===== config.mk =====
export PLATFORM = ihp-sg13g2
export DESIGN_NAME = code_entry_ctrl_flat
export DESIGN_NICKNAME = d
export VERILOG_FILES = /design/src/rtl/code_entry_if.sv /design/src/rtl/code_entry_ctrl.sv /design/src/flat_wrapper.sv
export SDC_FILE = /design/constraint.sdc
export NUM_CORES = 1
export LEC_CHECK = 0
export ABC_AREA = 1
export BUFFER_PORTS_ARGS = -buffer_cell sg13g2_buf_2
export CORE_ASPECT_RATIO = 0.8
export CORE_MARGIN = 24
export CORE_UTILIZATION = 30
export CTS_BUF_LIST = sg13g2_buf_4
export CTS_CLUSTER_SIZE = 5
export DETAILED_ROUTE_END_ITERATION = 8
export HOLD_SLACK_MARGIN = 0.02
export MAX_ROUTING_LAYER = Metal4
export SETUP_SLACK_MARGIN = 0.02
export SLEW_MARGIN = 0
export SYNTH_ARGS = -nofsm -noshare
export SYNTH_HDL_FRONTEND = slang
export SYNTH_SLANG_ARGS = --single-unit

===== constraint.sdc =====
create_clock -name clk -period 1.3 [get_ports clk]
set_input_delay 0 -clock clk [delete_from_list [all_inputs] [get_ports clk]]
set_output_delay 0 -clock clk [all_outputs]
set_load 0.005 [all_outputs]

===== src/rtl/code_entry_if.sv =====
// Key input and display/status bundle between the keypad chain, the
// code-entry controller and the display driver.
interface code_entry_if;
   logic        key_valid;
   logic [3:0]  key_code;
   logic [15:0] disp_digits;
   logic [2:0]  digit_count;
   logic [7:0]  tries;
   logic        unlocked;
   logic        locked_out;
   logic        pass_pulse;
   logic        fail_pulse;

   // Upstream side: presents keys and observes the controller status.
   modport master (
      output key_valid, key_code,
      input  disp_digits, digit_count, tries, unlocked, locked_out,
             pass_pulse, fail_pulse
   );

   // Controller side.
   modport slave (
      input  key_valid, key_code,
      output disp_digits, digit_count, tries, unlocked, locked_out,
             pass_pulse, fail_pulse
   );
endinterface


===== src/rtl/code_entry_ctrl.sv =====
// Keypad code-entry controller: collects four BCD digits, checks them against
// a fixed secret on Enter, holds an unlock window on a match and imposes a
// timed lockout after too many consecutive failures. All outputs registered.
module code_entry_ctrl #(
   parameter logic [15:0] SECRET      = 16'h1234,
   parameter int unsigned MAX_TRIES   = 3,
   parameter int unsigned OPEN_CYCLES = 50_000_000,
   parameter int unsigned LOCK_CYCLES = 500_000_000
) (
   input  logic        clk,
   input  logic        RST,
   code_entry_if.slave bus
);

   typedef enum logic [1:0] {ENTRY, CHECK, OPEN, LOCKED} state_t;

   localparam logic [31:0] OPEN_LAST   = 32'(OPEN_CYCLES - 1);
   localparam logic [31:0] LOCK_LAST   = 32'(LOCK_CYCLES - 1);
   localparam logic [8:0]  MAX_TRIES_W = 9'(MAX_TRIES);
   localparam logic [3:0]  KEY_CLEAR   = 4'hA;
   localparam logic [3:0]  KEY_ENTER   = 4'hB;

   state_t      state_reg;
   logic [15:0] digits_reg;
   logic [2:0]  count_reg;
   logic [7:0]  tries_reg;
   logic        unlocked_reg;
   logic        locked_reg;
   logic        pass_reg;
   logic        fail_reg;
   logic [31:0] timer_reg;

   // Failure count after this attempt; nine bits so the lockout compare
   // cannot wrap, and the stored value saturates at 255.
   logic [8:0]  tries_plus;
   logic [7:0]  tries_sat;

   assign tries_plus = {1'b0, tries_reg} + 9'd1;
   assign tries_sat  = (tries_reg == 8'hFF) ? 8'hFF : tries_plus[7:0];

   // Control FSM with all status outputs held in registers.
   always_ff @(posedge clk or posedge RST) begin
      if (RST) begin
         state_reg    <= ENTRY;
         digits_reg   <= 16'h0000;
         count_reg    <= 3'd0;
         tries_reg    <= 8'd0;
         unlocked_reg <= 1'b0;
         locked_reg   <= 1'b0;
         pass_reg     <= 1'b0;
         fail_reg     <= 1'b0;
         timer_reg    <= 32'd0;
      end else begin
         pass_reg <= 1'b0;
         fail_reg <= 1'b0;
         case (state_reg)
            ENTRY: begin
               if (bus.key_valid) begin
                  if (bus.key_code <= 4'd9) begin
                     if (count_reg != 3'd4) begin
                        digits_reg <= {digits_reg[11:0], bus.key_code};
                        count_reg  <= count_reg + 3'd1;
                     end
                  end else if (bus.key_code == KEY_CLEAR) begin
                     digits_reg <= 16'h0000;
                     count_reg  <= 3'd0;
                  end else if (bus.key_code == KEY_ENTER && count_reg == 3'd4) begin
                     state_reg <= CHECK;
                  end
               end
            end
            CHECK: begin
               digits_reg <= 16'h0000;
               count_reg  <= 3'd0;
               timer_reg  <= 32'd0;
               if (digits_reg == SECRET) begin
                  pass_reg     <= 1'b1;
                  tries_reg    <= 8'd0;
                  unlocked_reg <= 1'b1;
                  state_reg    <= OPEN;
               end else begin
                  fail_reg  <= 1'b1;
                  tries_reg <= tries_sat;
                  if (tries_plus >= MAX_TRIES_W) begin
                     locked_reg <= 1'b1;
                     state_reg  <= LOCKED;
                  end else begin
                     state_reg <= ENTRY;
                  end
               end
            end
            OPEN: begin
               if (timer_reg == OPEN_LAST) begin
                  unlocked_reg <= 1'b0;
                  timer_reg    <= 32'd0;
                  state_reg    <= ENTRY;
               end else begin
                  timer_reg <= timer_reg + 32'd1;
               end
            end
            LOCKED: begin
               if (timer_reg == LOCK_LAST) begin
                  locked_reg <= 1'b0;
                  tries_reg  <= 8'd0;
                  timer_reg  <= 32'd0;
                  state_reg  <= ENTRY;
               end else begin
                  timer_reg <= timer_reg + 32'd1;
               end
            end
            default: state_reg <= ENTRY;
         endcase
      end
   end

   assign bus.disp_digits = digits_reg;
   assign bus.digit_count = count_reg;
   assign bus.tries       = tries_reg;
   assign bus.unlocked    = unlocked_reg;
   assign bus.locked_out  = locked_reg;
   assign bus.pass_pulse  = pass_reg;
   assign bus.fail_pulse  = fail_reg;

endmodule


===== src/flat_wrapper.sv =====
// flat-port wrapper written by rule: the top's interface ports become plain ports
module code_entry_ctrl_flat 
#(
   parameter logic [15:0] SECRET      = 16'h1234,
   parameter int unsigned MAX_TRIES   = 3,
   parameter int unsigned OPEN_CYCLES = 50_000_000,
   parameter int unsigned LOCK_CYCLES = 500_000_000
)
  (clk, RST, bus_key_valid, bus_key_code, bus_disp_digits, bus_digit_count, bus_tries, bus_unlocked, bus_locked_out, bus_pass_pulse, bus_fail_pulse);
  code_entry_if bus_i ();
  input  logic clk;
  input  logic RST;
  input wire logic [$bits(bus_i.key_valid)-1:0] bus_key_valid;
  input wire logic [$bits(bus_i.key_code)-1:0] bus_key_code;
  output wire logic [$bits(bus_i.disp_digits)-1:0] bus_disp_digits;
  output wire logic [$bits(bus_i.digit_count)-1:0] bus_digit_count;
  output wire logic [$bits(bus_i.tries)-1:0] bus_tries;
  output wire logic [$bits(bus_i.unlocked)-1:0] bus_unlocked;
  output wire logic [$bits(bus_i.locked_out)-1:0] bus_locked_out;
  output wire logic [$bits(bus_i.pass_pulse)-1:0] bus_pass_pulse;
  output wire logic [$bits(bus_i.fail_pulse)-1:0] bus_fail_pulse;
  assign bus_i.key_valid = bus_key_valid;
  assign bus_i.key_code = bus_key_code;
  assign bus_disp_digits = bus_i.disp_digits;
  assign bus_digit_count = bus_i.digit_count;
  assign bus_tries = bus_i.tries;
  assign bus_unlocked = bus_i.unlocked;
  assign bus_locked_out = bus_i.locked_out;
  assign bus_pass_pulse = bus_i.pass_pulse;
  assign bus_fail_pulse = bus_i.fail_pulse;
  code_entry_ctrl #(.SECRET(SECRET), .MAX_TRIES(MAX_TRIES), .OPEN_CYCLES(OPEN_CYCLES), .LOCK_CYCLES(LOCK_CYCLES)) u_core (.clk(clk), .RST(RST), .bus(bus_i));
endmodule

==> impl_metrics.json, run 1 <==
{
  "status": "complete, but fails checks",
  "violations": "fanout limit, setup timing",
  "syn_to_final_growth_pct": 30.00,
  "synth_cell_types": 25,
  "synth_seq_cells": 65,
  "crit_arrival_ns": 1.56,
  "yosys_warnings": 1,
  "hp-class": "register to register",
  "worstMarginPinSlew_ns": 0.2349,
  "taps": 0,
  "metal3_usage_pct": 8.412,
  "globalRoutemetal4Util_pct": 0.09678,
  "clk_latency_ns": 0.29,
  "grtUsageTotal_pct": 6.967,
  "finalSetupViolations": 26,
  "grt_pass1_wl_mm": 21.07,
  "grt_pass1_vias": 3504,
  "p_per_area_nw_per_um2": 771.3,
  "rows": 32,
  "post-dp-hpwl_mm": 9.883,
  "final_max_slew_viol_count": 0,
  "clk_pin_slew_ns": 0.04,
  "firstDrtPassIters": 4,
  "drv_fanout": 1,
  "place.gp.congestion": 0.5893,
  "worstRegToRegCells": 9,
  "worstSetupPathType": "register to register",
  "setup.worst_path.end_class": "register",
  "ys_seq_area_share_pct": 52.66,
  "fin_crit_ns": 1.383,
  "die_w_um": 206.7,
  "fin_ws_ns": -0.08267,
  "rsz0062_at_grt": "yes",
  "netlist_area_sq_um": 6047,
  "gr-total-overflow": 0,
  "ant_nets": 0,
  "fmax_mhz": 723.2,
  "clockBufferDepth": 2,
  "drc_errors": 0,
  "wl_metal3_mm": 6.011,
  "port_buffers": 37,
  "die_area_sq_um": 36180,
  "final_common_cell": "buf_1",
  "critPathRequiredTime_ns": 1.48,
  "initialDrtViolationCount": 225,
  "relSlewSlack_pct": 90.63,
  "largest_register_ffs": 32,
  "routedWlPerCell_um": 22.69,
  "start_util_pct": 31.56,
  "synthCells": 413,
  "final-hold-violation-count": 0,
  "drive_gt1_share_pct": 22.20,
  "antenna_cells": 0,
  "fin_skew_ns": 0.007349,
  "mostFrequentLayoutCells": "85 x buf_1, 70 x inv_1, 56 x nand2_1, 56 x dfrbpq_1, 50 x buf_2",
  "routed_via_density": 5.693,
  "cts-buffers-inserted": 17,
  "grtUsagemetal2_pct": 12.01,
  "core_sq_um": 19160,
  "syn_area_per_cell_sq_um": 14.64,
  "fin_cells": 590,
  "cts-htree-levels": 4,
  "cts_tree": "built",
  "grt_max_degree": 17,
  "grt.busiest_layer": "Metal2",
  "whs_path_depth": 2,
  "fin_nets": 584,
  "routed_wl_mm": 13.39,
  "cts_root_buf": "buf_4",
  "pre_cts_slack_ns": -0.08658,
  "dp_cells": 529,
  "fin_crit_sh_pct": 106.4,
  "vias": 3359,
  "antenna_found_initial": 0,
  "crit_path_start_kind": "register",
  "ios": 38,
  "syn_nets": 420,
  "peakVddDrop_mv": 8.113,
  "cts_sinks": 65,
  "synthFlopType": "dfrbpq_1",
  "critPathMaxFanout": 5,
  "maxCapViolations": 0,
  "fp.dieH_um": 175.0,
  "wl_metal2_mm": 7.005,
  "dr_wl_metal4_um": 371,
  "total_power_w": 0.006064,
  "power_leakage_nw": 740.0
}
==> final timing paths <==
check	from	end	slack (ns)
worst max-delay path	u_core.timer_reg[11]	u_core.timer_reg[27]	-0.08
worst min-delay path	u_core.bus.locked_out	u_core.bus.locked_out	0.29
worst max register to register	u_core.timer_reg[11]	u_core.timer_reg[27]	-0.08
worst min register to register	u_core.bus.locked_out	u_core.bus.locked_out	0.29
max in group asynchronous	RST	u_core.timer_reg[13]	0.50
min in group asynchronous	RST	u_core.bus.tries[3]	0.33
==> critical path, stage by stage (launching register included) <==
cell      delay [ns]
dfrbpq_2        0.19
inv_1           0.04
nand4_1         0.16
nor4_2          0.16
nand3b_1        0.17
buf_1           0.12
a21oi_2         0.16
buf_1           0.12
a21oi_1         0.04
nor2b_2         0.10
==> through the flow <==
step	hold WS, ns	cell area (sq um)	utilization, %	setup TNS, ns
2_1_floorplan	0.1031	6069	-	-0.07556
3_3_place_gp	0.1942	7022	36.65	-0.2276
3_5_place_dp	0.2046	7022	36.65	-0.8442
4_1_cts	0.2694	7590	39.61	-0.04018
5_1_grt	0.2831	7862	41.03	-3.869
6_report	0.2941	7862	41.03	-0.8644
==> layer usage <==
layer / share of wire, % / vias to the layer above
Metal1: - / 1748
Metal4: 2.8 / 0
Metal3: 45 / 70
Metal5: 0 / -
Metal2: 52 / 1541
==> synth_stat cells (2+ instances only) <==
library cell	count	area (sq um)
dfrbpq_1	65	3184
inv_1	64	348.4
nand2_1	63	457.2
o21ai_1	41	372.0
nor2_1	39	283.0
a21oi_1	30	272.2
nand3_1	24	217.7
nor3_1	20	181.4
nand4_1	15	163.3
and2_1	8	72.58
nand2b_1	6	54.43
buf_1	5	36.29
nand3b_1	4	50.80
nor2b_1	4	36.29
nor3_2	4	65.32
xnor2_1	4	58.06
nand2_2	3	32.66
nor2_2	3	32.66
nor4_1	3	32.66
a21o_1	2	25.40
nor2b_2	2	25.40
==> layout make-up <==
class / instances / area [sq um]
Inverter: 65 / 379.2
Clock inverter: 15 / 81.65
Sequential cell: 65 / 3201
Clock buffer: 17 / 246.8
Multi-Input combinational cell: 278 / 2591
Timing Repair Buffer: 150 / 1363
Fill cell: 1210 / 11300
==> kinds of logic after synthesis <==
| logic type | synth area share (%) |
|---|---|
| xor gates and xnor gates | 0.9601 |
| buffers and inverters | 6.481 |
| and+or+nand+nor | 28.65 |
| AOI/OAI and AO/OA | 11.25 |
| DFF | 52.66 |
==> power breakdown <==
group	internal, W	switching (W)	total (W)
sequential	0.00321	0.000170	0.00338
clock	0.000510	0.000526	0.00104
combinational	0.000715	0.000932	0.00165
==> timing repair <==
item                       in CTS  in global routing
hold endpoints to repair        8                  0
pin swaps                       8                 19
resized for setup              16                 39
gates cloned                    0                  0
setup buffers                  10                 16
hold buffers                    6                  0
setup endpoints to repair      26                 43
Power figures use the tool's default switching activity.
==> inputs of run 2 (changes only) <==
- TNS_END_PERCENT: not set -> 50
- clock period: 1.3 -> 1.8 ns (I/O delays scaled with it)
==> impl_metrics.json, run 2 (synthesis results as in run 1) <==
{
  "mostFrequentLayoutCells": "79 x inv_1, 65 x dfrbpq_1, 63 x nand2_1, 41 x o21ai_1, 39 x nor2_1",
  "grtUsageTotal_pct": 6.414,
  "status": "complete, but fails checks",
  "worst_path_dominant_cell_family": "simple AND/OR/NAND/NOR gates",
  "final_common_cell": "inv_1",
  "routed_via_density": 5.990,
  "final.fill_count": 1237,
  "clk_latency_ns": 0.29,
  "fp.dieH_um": 175.0,
  "p_per_area_nw_per_um2": 593.3,
  "slowest_stage": "nand3_1",
  "clockBufferDepth": 2,
  "core_sq_um": 19160,
  "relSlewSlack_pct": 84.01,
  "grt_pass1_vias": 3162,
  "rr_startpoint": "u_core.timer_reg[13]",
  "multi_input_area_sq_um": 2471,
  "seq_power_share_pct": 59.7,
  "pre_cts_slack_ns": 0.2224,
  "routedWlPerCell_um": 23.54,
  "cts-htree-levels": 4,
  "placed_area_sq_um": 6539,
  "largest_register_ffs": 32,
  "cp_cell_sequence": "nand2_2 -> nor3_1 -> nand3_1 -> nor3_2 -> nand3_1 -> nor3_2 -> and2_1 -> nor2_1 -> nor2b_2",
  "grt_max_degree": 17,
  "worst-path-buf-inv": 0,
  "antenna_found_initial": 0,
  "die_w_um": 206.7,
  "ant_nets": 0,
  "rows": 32,
  "maxCapViolations": 0,
  "port_buffers": 37,
  "antenna_cells": 0,
  "peakVddDrop_mv": 25.59,
  "place.gp.congestion": 0.5954,
  "final_max_slew_viol_count": 0,
  "start_util_pct": 31.56,
  "crit_arrival_ns": 1.76,
  "cts_tree": "built",
  "p_sw_share_pct": 26.30,
  "fin_nets": 501,
  "clk_pin_slew_ns": 0.04,
  "drv_fanout": 1,
  "routed_wl_mm": 11.94,
  "fin_crit_sh_pct": 88.38,
  "critPathMaxFanout": 5,
  "finalSetupViolations": 0,
  "setup.worst_path.end_class": "register",
  "intPower_w": 0.003044,
  "taps": 0,
  "fin_ws_ns": 0.2091,
  "gr-total-overflow": 0,
  "fin_tns_setup_ns": 0,
  "drive_gt1_share_pct": 14.00,
  "fmax_mhz": 628.6,
  "cts_root_buf": "buf_4",
  "cts_sinks": 65,
  "die_area_sq_um": 36180,
  "vias": 3037,
  "ios": 38,
  "fin_crit_ns": 1.591,
  "power_frac_clock_pct": 17.7,
  "register_area_sq_um": 3184,
  "power_leakage_nw": 787.9,
  "firstDrtPassIters": 4,
  "initialDrtViolationCount": 117,
  "grt_pass1_wl_mm": 19.35,
  "stdcell_area_sq_um": 6964,
  "worstMarginPinSlew_ns": 0.4010,
  "post-dp-hpwl_mm": 9.300,
  "rsz0062_at_grt": "no",
  "critPathRequiredTime_ns": 1.97,
  "crit_path_start_kind": "register",
  "violations": "fanout limit",
  "p_switching_w": 0.001087,
  "worstSetupPathType": "register to register",
  "max_stage_delay_ns": 0.25,
  "share_comb_of_total_power_pct": 22.6,
  "drc_errors": 0,
  "syn_to_final_growth_pct": 15.15,
  "cts-buffers-inserted": 17,
  "cp-startpoint": "u_core.timer_reg[13]",
  "fin_skew_ns": 0.004613,
  "finalCoreUtilization_pct": 36.34,
  "final-hold-violation-count": 0,
  "hp-class": "primary input to asynchronous set/reset pin"
}
[run 2: changes by cell type in the layout (fill, tap and decap cells not counted), moves of 7 or more]
cell / before / now
inv_2: 8 / 1
inv_1: 70 / 79
buf_2: 50 / 38
dfrbpq_1: 56 / 65
nand2_2: 10 / 3
nand2_1: 56 / 63
dfrbpq_2: 9 / 0
buf_1: 85 / 22
[run 2: metal layers]
layer,up-vias,global-route usage (%),wire length (um)
Metal2,1402,10.96,6111
Metal5,-,-,0
Metal4,0,0,186
Metal1,1587,-,-
Metal3,48,7.894,5637
[run 2: metrics by stage]
stage / std cells / hold slack, ns / power [W]
after floorplan: 413 / 0.1031 / 0.002996
after global placement: 469 / 0.1868 / 0.003411
after detailed placement: 469 / 0.1903 / 0.003430
after CTS: 506 / 0.05169 / 0.004167
after global routing: 507 / 0.04906 / 0.004383
final: 507 / 0.03636 / 0.004132
[run 2: power by group through the flow]
| stage | clock network (W) | registers [W] | logic (W) |
|---|---|---|---|
| after floorplan | 0 | 0.00246 | 0.000539 |
| after global placement | 0 | 0.00249 | 0.000926 |
| after detailed placement | 0 | 0.00249 | 0.000938 |
| after CTS | 0.000749 | 0.00247 | 0.000951 |
| after global routing | 0.000822 | 0.00250 | 0.00106 |
| final | 0.000730 | 0.00247 | 0.000934 |
[run 2: timing repair]
action                                 4_1_cts  5_1_grt
hold buffers                                 5        0
resized for setup                            0        0
setup endpoints to repair                    0        1
endpoints found under the hold margin        5        0
setup buffers                                0        1
[run 2: final cells by class]
type | instances | share of cell area (%)
flip-flops and latches | 65 | 45.73
multi-input cells | 278 | 35.49
repair buffers | 67 | 8.963
inverters | 65 | 5.107
clock buffers | 17 | 3.544
clock inverters | 15 | 1.172
[run 2: path summary, 6_finish.rpt]
| check | to | slack [ns] | cells after the start |
|---|---|---|---|
| setup / recovery | u_core.timer_reg[27] | 0.21 | 9 |
| hold reg to reg | u_core.timer_reg[6] | 0.30 | 1 |
| max in group asynchronous | u_core.state_reg[1] | 1.20 | 4 |
| min in group clk | u_core.bus.disp_digits[0] | 0.28 | 4 |
| hold / removal | u_core.bus.disp_digits[3] | 0.04 | 2 |
| setup reg to reg | u_core.timer_reg[27] | 0.21 | 9 |
[run 2: worst reg2reg max path: stages, from the launching register on]
cell and delay, ns:
dfrbpq_1 0.22, nand2_2 0.09, nor3_1 0.18, nand3_1 0.16
nor3_2 0.15, nand3_1 0.25, nor3_2 0.20, and2_1 0.14
nor2_1 0.05, nor2b_2 0.04
==> inputs of run 3 (changes only) <==
- CELL_PAD_IN_SITES_DETAIL_PLACEMENT: not set -> 1
- CELL_PAD_IN_SITES_GLOBAL_PLACEMENT: not set -> 1
- PLACE_DENSITY_LB_ADDON: not set -> 0.1
==> impl_metrics.json, run 3 (synthesis results as in run 1) <==
{
  "critPathMaxFanout": 5,
  "reg2reg_to": "u_core.timer_reg[27]",
  "start_util_pct": 31.56,
  "fp.dieH_um": 175.0,
  "clk_pin_slew_ns": 0.05,
  "final-hold-violation-count": 0,
  "reg2reg_slack_ns": 0.22,
  "power_frac_clock_pct": 18.1,
  "status": "complete, but fails checks",
  "pre_cts_slack_ns": 0.1717,
  "peakVddDrop_mv": 10.21,
  "intPower_w": 0.003044,
  "finalSetupViolations": 0,
  "vias": 2954,
  "worstMarginPinSlew_ns": 0.3150,
  "grt.busiest_layer": "Metal2",
  "share_comb_of_total_power_pct": 22.8,
  "antenna_cells": 0,
  "seq_power_share_pct": 59.2,
  "grt_pass1_wl_mm": 21.90,
  "fin_tns_setup_ns": 0,
  "routed_via_density": 5.781,
  "p_switching_w": 0.001132,
  "fin_crit_sh_pct": 87.70,
  "initialDrtViolationCount": 111,
  "rr_startpoint": "u_core.timer_reg[13]",
  "dr_wl_metal4_um": 17,
  "power_leakage_nw": 735.5,
  "placed_area_sq_um": 6561,
  "worstRegToRegCells": 10,
  "drv_fanout": 1,
  "cts-htree-levels": 4,
  "clk_latency_ns": 0.29,
  "grtUsagemetal2_pct": 11.63,
  "wl_metal2_mm": 6.844,
  "crit_arrival_ns": 1.75,
  "fin_crit_ns": 1.579,
  "stdcell_area_sq_um": 6985,
  "drc_errors": 0,
  "cts_tree": "built",
  "hp-class": "primary input to asynchronous set/reset pin",
  "syn_to_final_growth_pct": 15.51,
  "ios": 38,
  "violations": "fanout limit",
  "port_buffers": 37,
  "clockBufferDepth": 2,
  "worstSetupPathType": "register to register",
  "ant_nets": 0,
  "grt_max_degree": 17,
  "grt_pass1_vias": 3413,
  "die_w_um": 206.7,
  "final.fill_count": 1421,
  "antenna_found_initial": 0,
  "relSlewSlack_pct": 87.44,
  "fin_skew_ns": 0.01208,
  "gr-total-overflow": 0,
  "p_sw_share_pct": 27.11,
  "total_power_w": 0.004177,
  "die_area_sq_um": 36180,
  "firstDrtPassIters": 4,
  "grtUsageTotal_pct": 7.341,
  "largest_register_ffs": 32,
  "core_sq_um": 19160,
  "taps": 0,
  "cts-buffers-inserted": 17,
  "cts_root_buf": "buf_4",
  "cts_sinks": 65,
  "crit_path_start_kind": "register",
  "setup.worst_path.end_class": "register",
  "critPathRequiredTime_ns": 1.97,
  "p_per_area_nw_per_um2": 597.9,
  "final_max_slew_viol_count": 0,
  "wl_metal3_mm": 6.717,
  "routedWlPerCell_um": 26.57,
  "rows": 32,
  "maxCapViolations": 0,
  "fin_nets": 505,
  "post-dp-hpwl_mm": 10.68,
  "metal3_usage_pct": 9.765,
  "place.gp.congestion": 0.5920,
  "routed_wl_mm": 13.58,
  "fmax_mhz": 633.5,
  "rsz0062_at_grt": "no",
  "final_common_cell": "inv_1",
  "globalRoutemetal4Util_pct": 0,
  "drive_gt1_share_pct": 14.68,
  "fin_ws_ns": 0.2215,
  "mostFrequentLayoutCells": "79 x inv_1, 65 x dfrbpq_1, 63 x nand2_1, 43 x buf_2, 41 x o21ai_1"
}
-- run 3: how the worst max path moves through the flow --
| stage | startpoint | endpoint | slack (ns) | cells after the start |
|---|---|---|---|---|
| after CTS | u_core.timer_reg[13] | u_core.timer_reg[27] | 0.15 | 9 |
| after detailed placement | u_core.timer_reg[13] | u_core.timer_reg[27] | 0.17 | 9 |
| after global placement | u_core.timer_reg[13] | u_core.timer_reg[27] | 0.21 | 9 |
| final | u_core.timer_reg[13] | u_core.timer_reg[27] | 0.22 | 10 |
| after global routing | u_core.timer_reg[2] | u_core.timer_reg[18] | 0.08 | 10 |
| after floorplan | RST | u_core.bus.digit_count[0] | 0.45 | 1 |
-- run 3: cell type report --
| type | count | area [sq um] | area share (%) |
|---|---|---|---|
| clock buffer | 17 | 246.8 | 3.532 |
| timing repair buffer | 71 | 645.9 | 9.247 |
| sequential | 65 | 3184 | 45.58 |
| inverter | 65 | 355.6 | 5.091 |
| clock inverter | 15 | 81.65 | 1.169 |
| multi-input combinational | 278 | 2471 | 35.38 |
-- run 3: worst max-delay path, cell delays in order (launching register included) --
cell and delay (ns):
dfrbpq_1 0.22, nand2_2 0.10, nor3_1 0.19, nand3_1 0.17, nor3_2 0.16, nand3_1 0.13
buf_4 0.11, nor3_2 0.15, and2_1 0.14, nor2_1 0.04, nor2b_2 0.04
-- run 3: metrics by stage --
stage                     cells  hold slack [ns]  utilization (%)
after floorplan             413           0.1031                -
after global placement      473           0.1951            34.24
after detailed placement    473           0.1956            34.24
after CTS                   510          0.03694            36.38
after global routing        511          0.03092            36.46
final                       511          0.03740            36.46
-- run 3: repair_timing --
action,4_1_cts,5_1_grt
hold buffers,5,0
setup buffers,0,1
resized for setup,0,0
endpoints found under the hold margin,5,0
endpoints found under the setup margin,0,7
-- run 3: power by group through the flow --
stage / sequential [W] / combinational (W) / clock, W
6_report: 0.00247 / 0.000951 / 0.000754
5_1_grt: 0.00250 / 0.00110 / 0.000844
4_1_cts: 0.00248 / 0.000990 / 0.000778
3_5_place_dp: 0.00250 / 0.000978 / 0
3_3_place_gp: 0.00249 / 0.000963 / 0
2_1_floorplan: 0.00246 / 0.000539 / 0
-- run 3: metal layers --
metal	up-vias	share of wire, %
Metal1	1592	-
Metal2	1356	50
Metal3	6	49
Metal4	0	0.13
Metal5	-	0
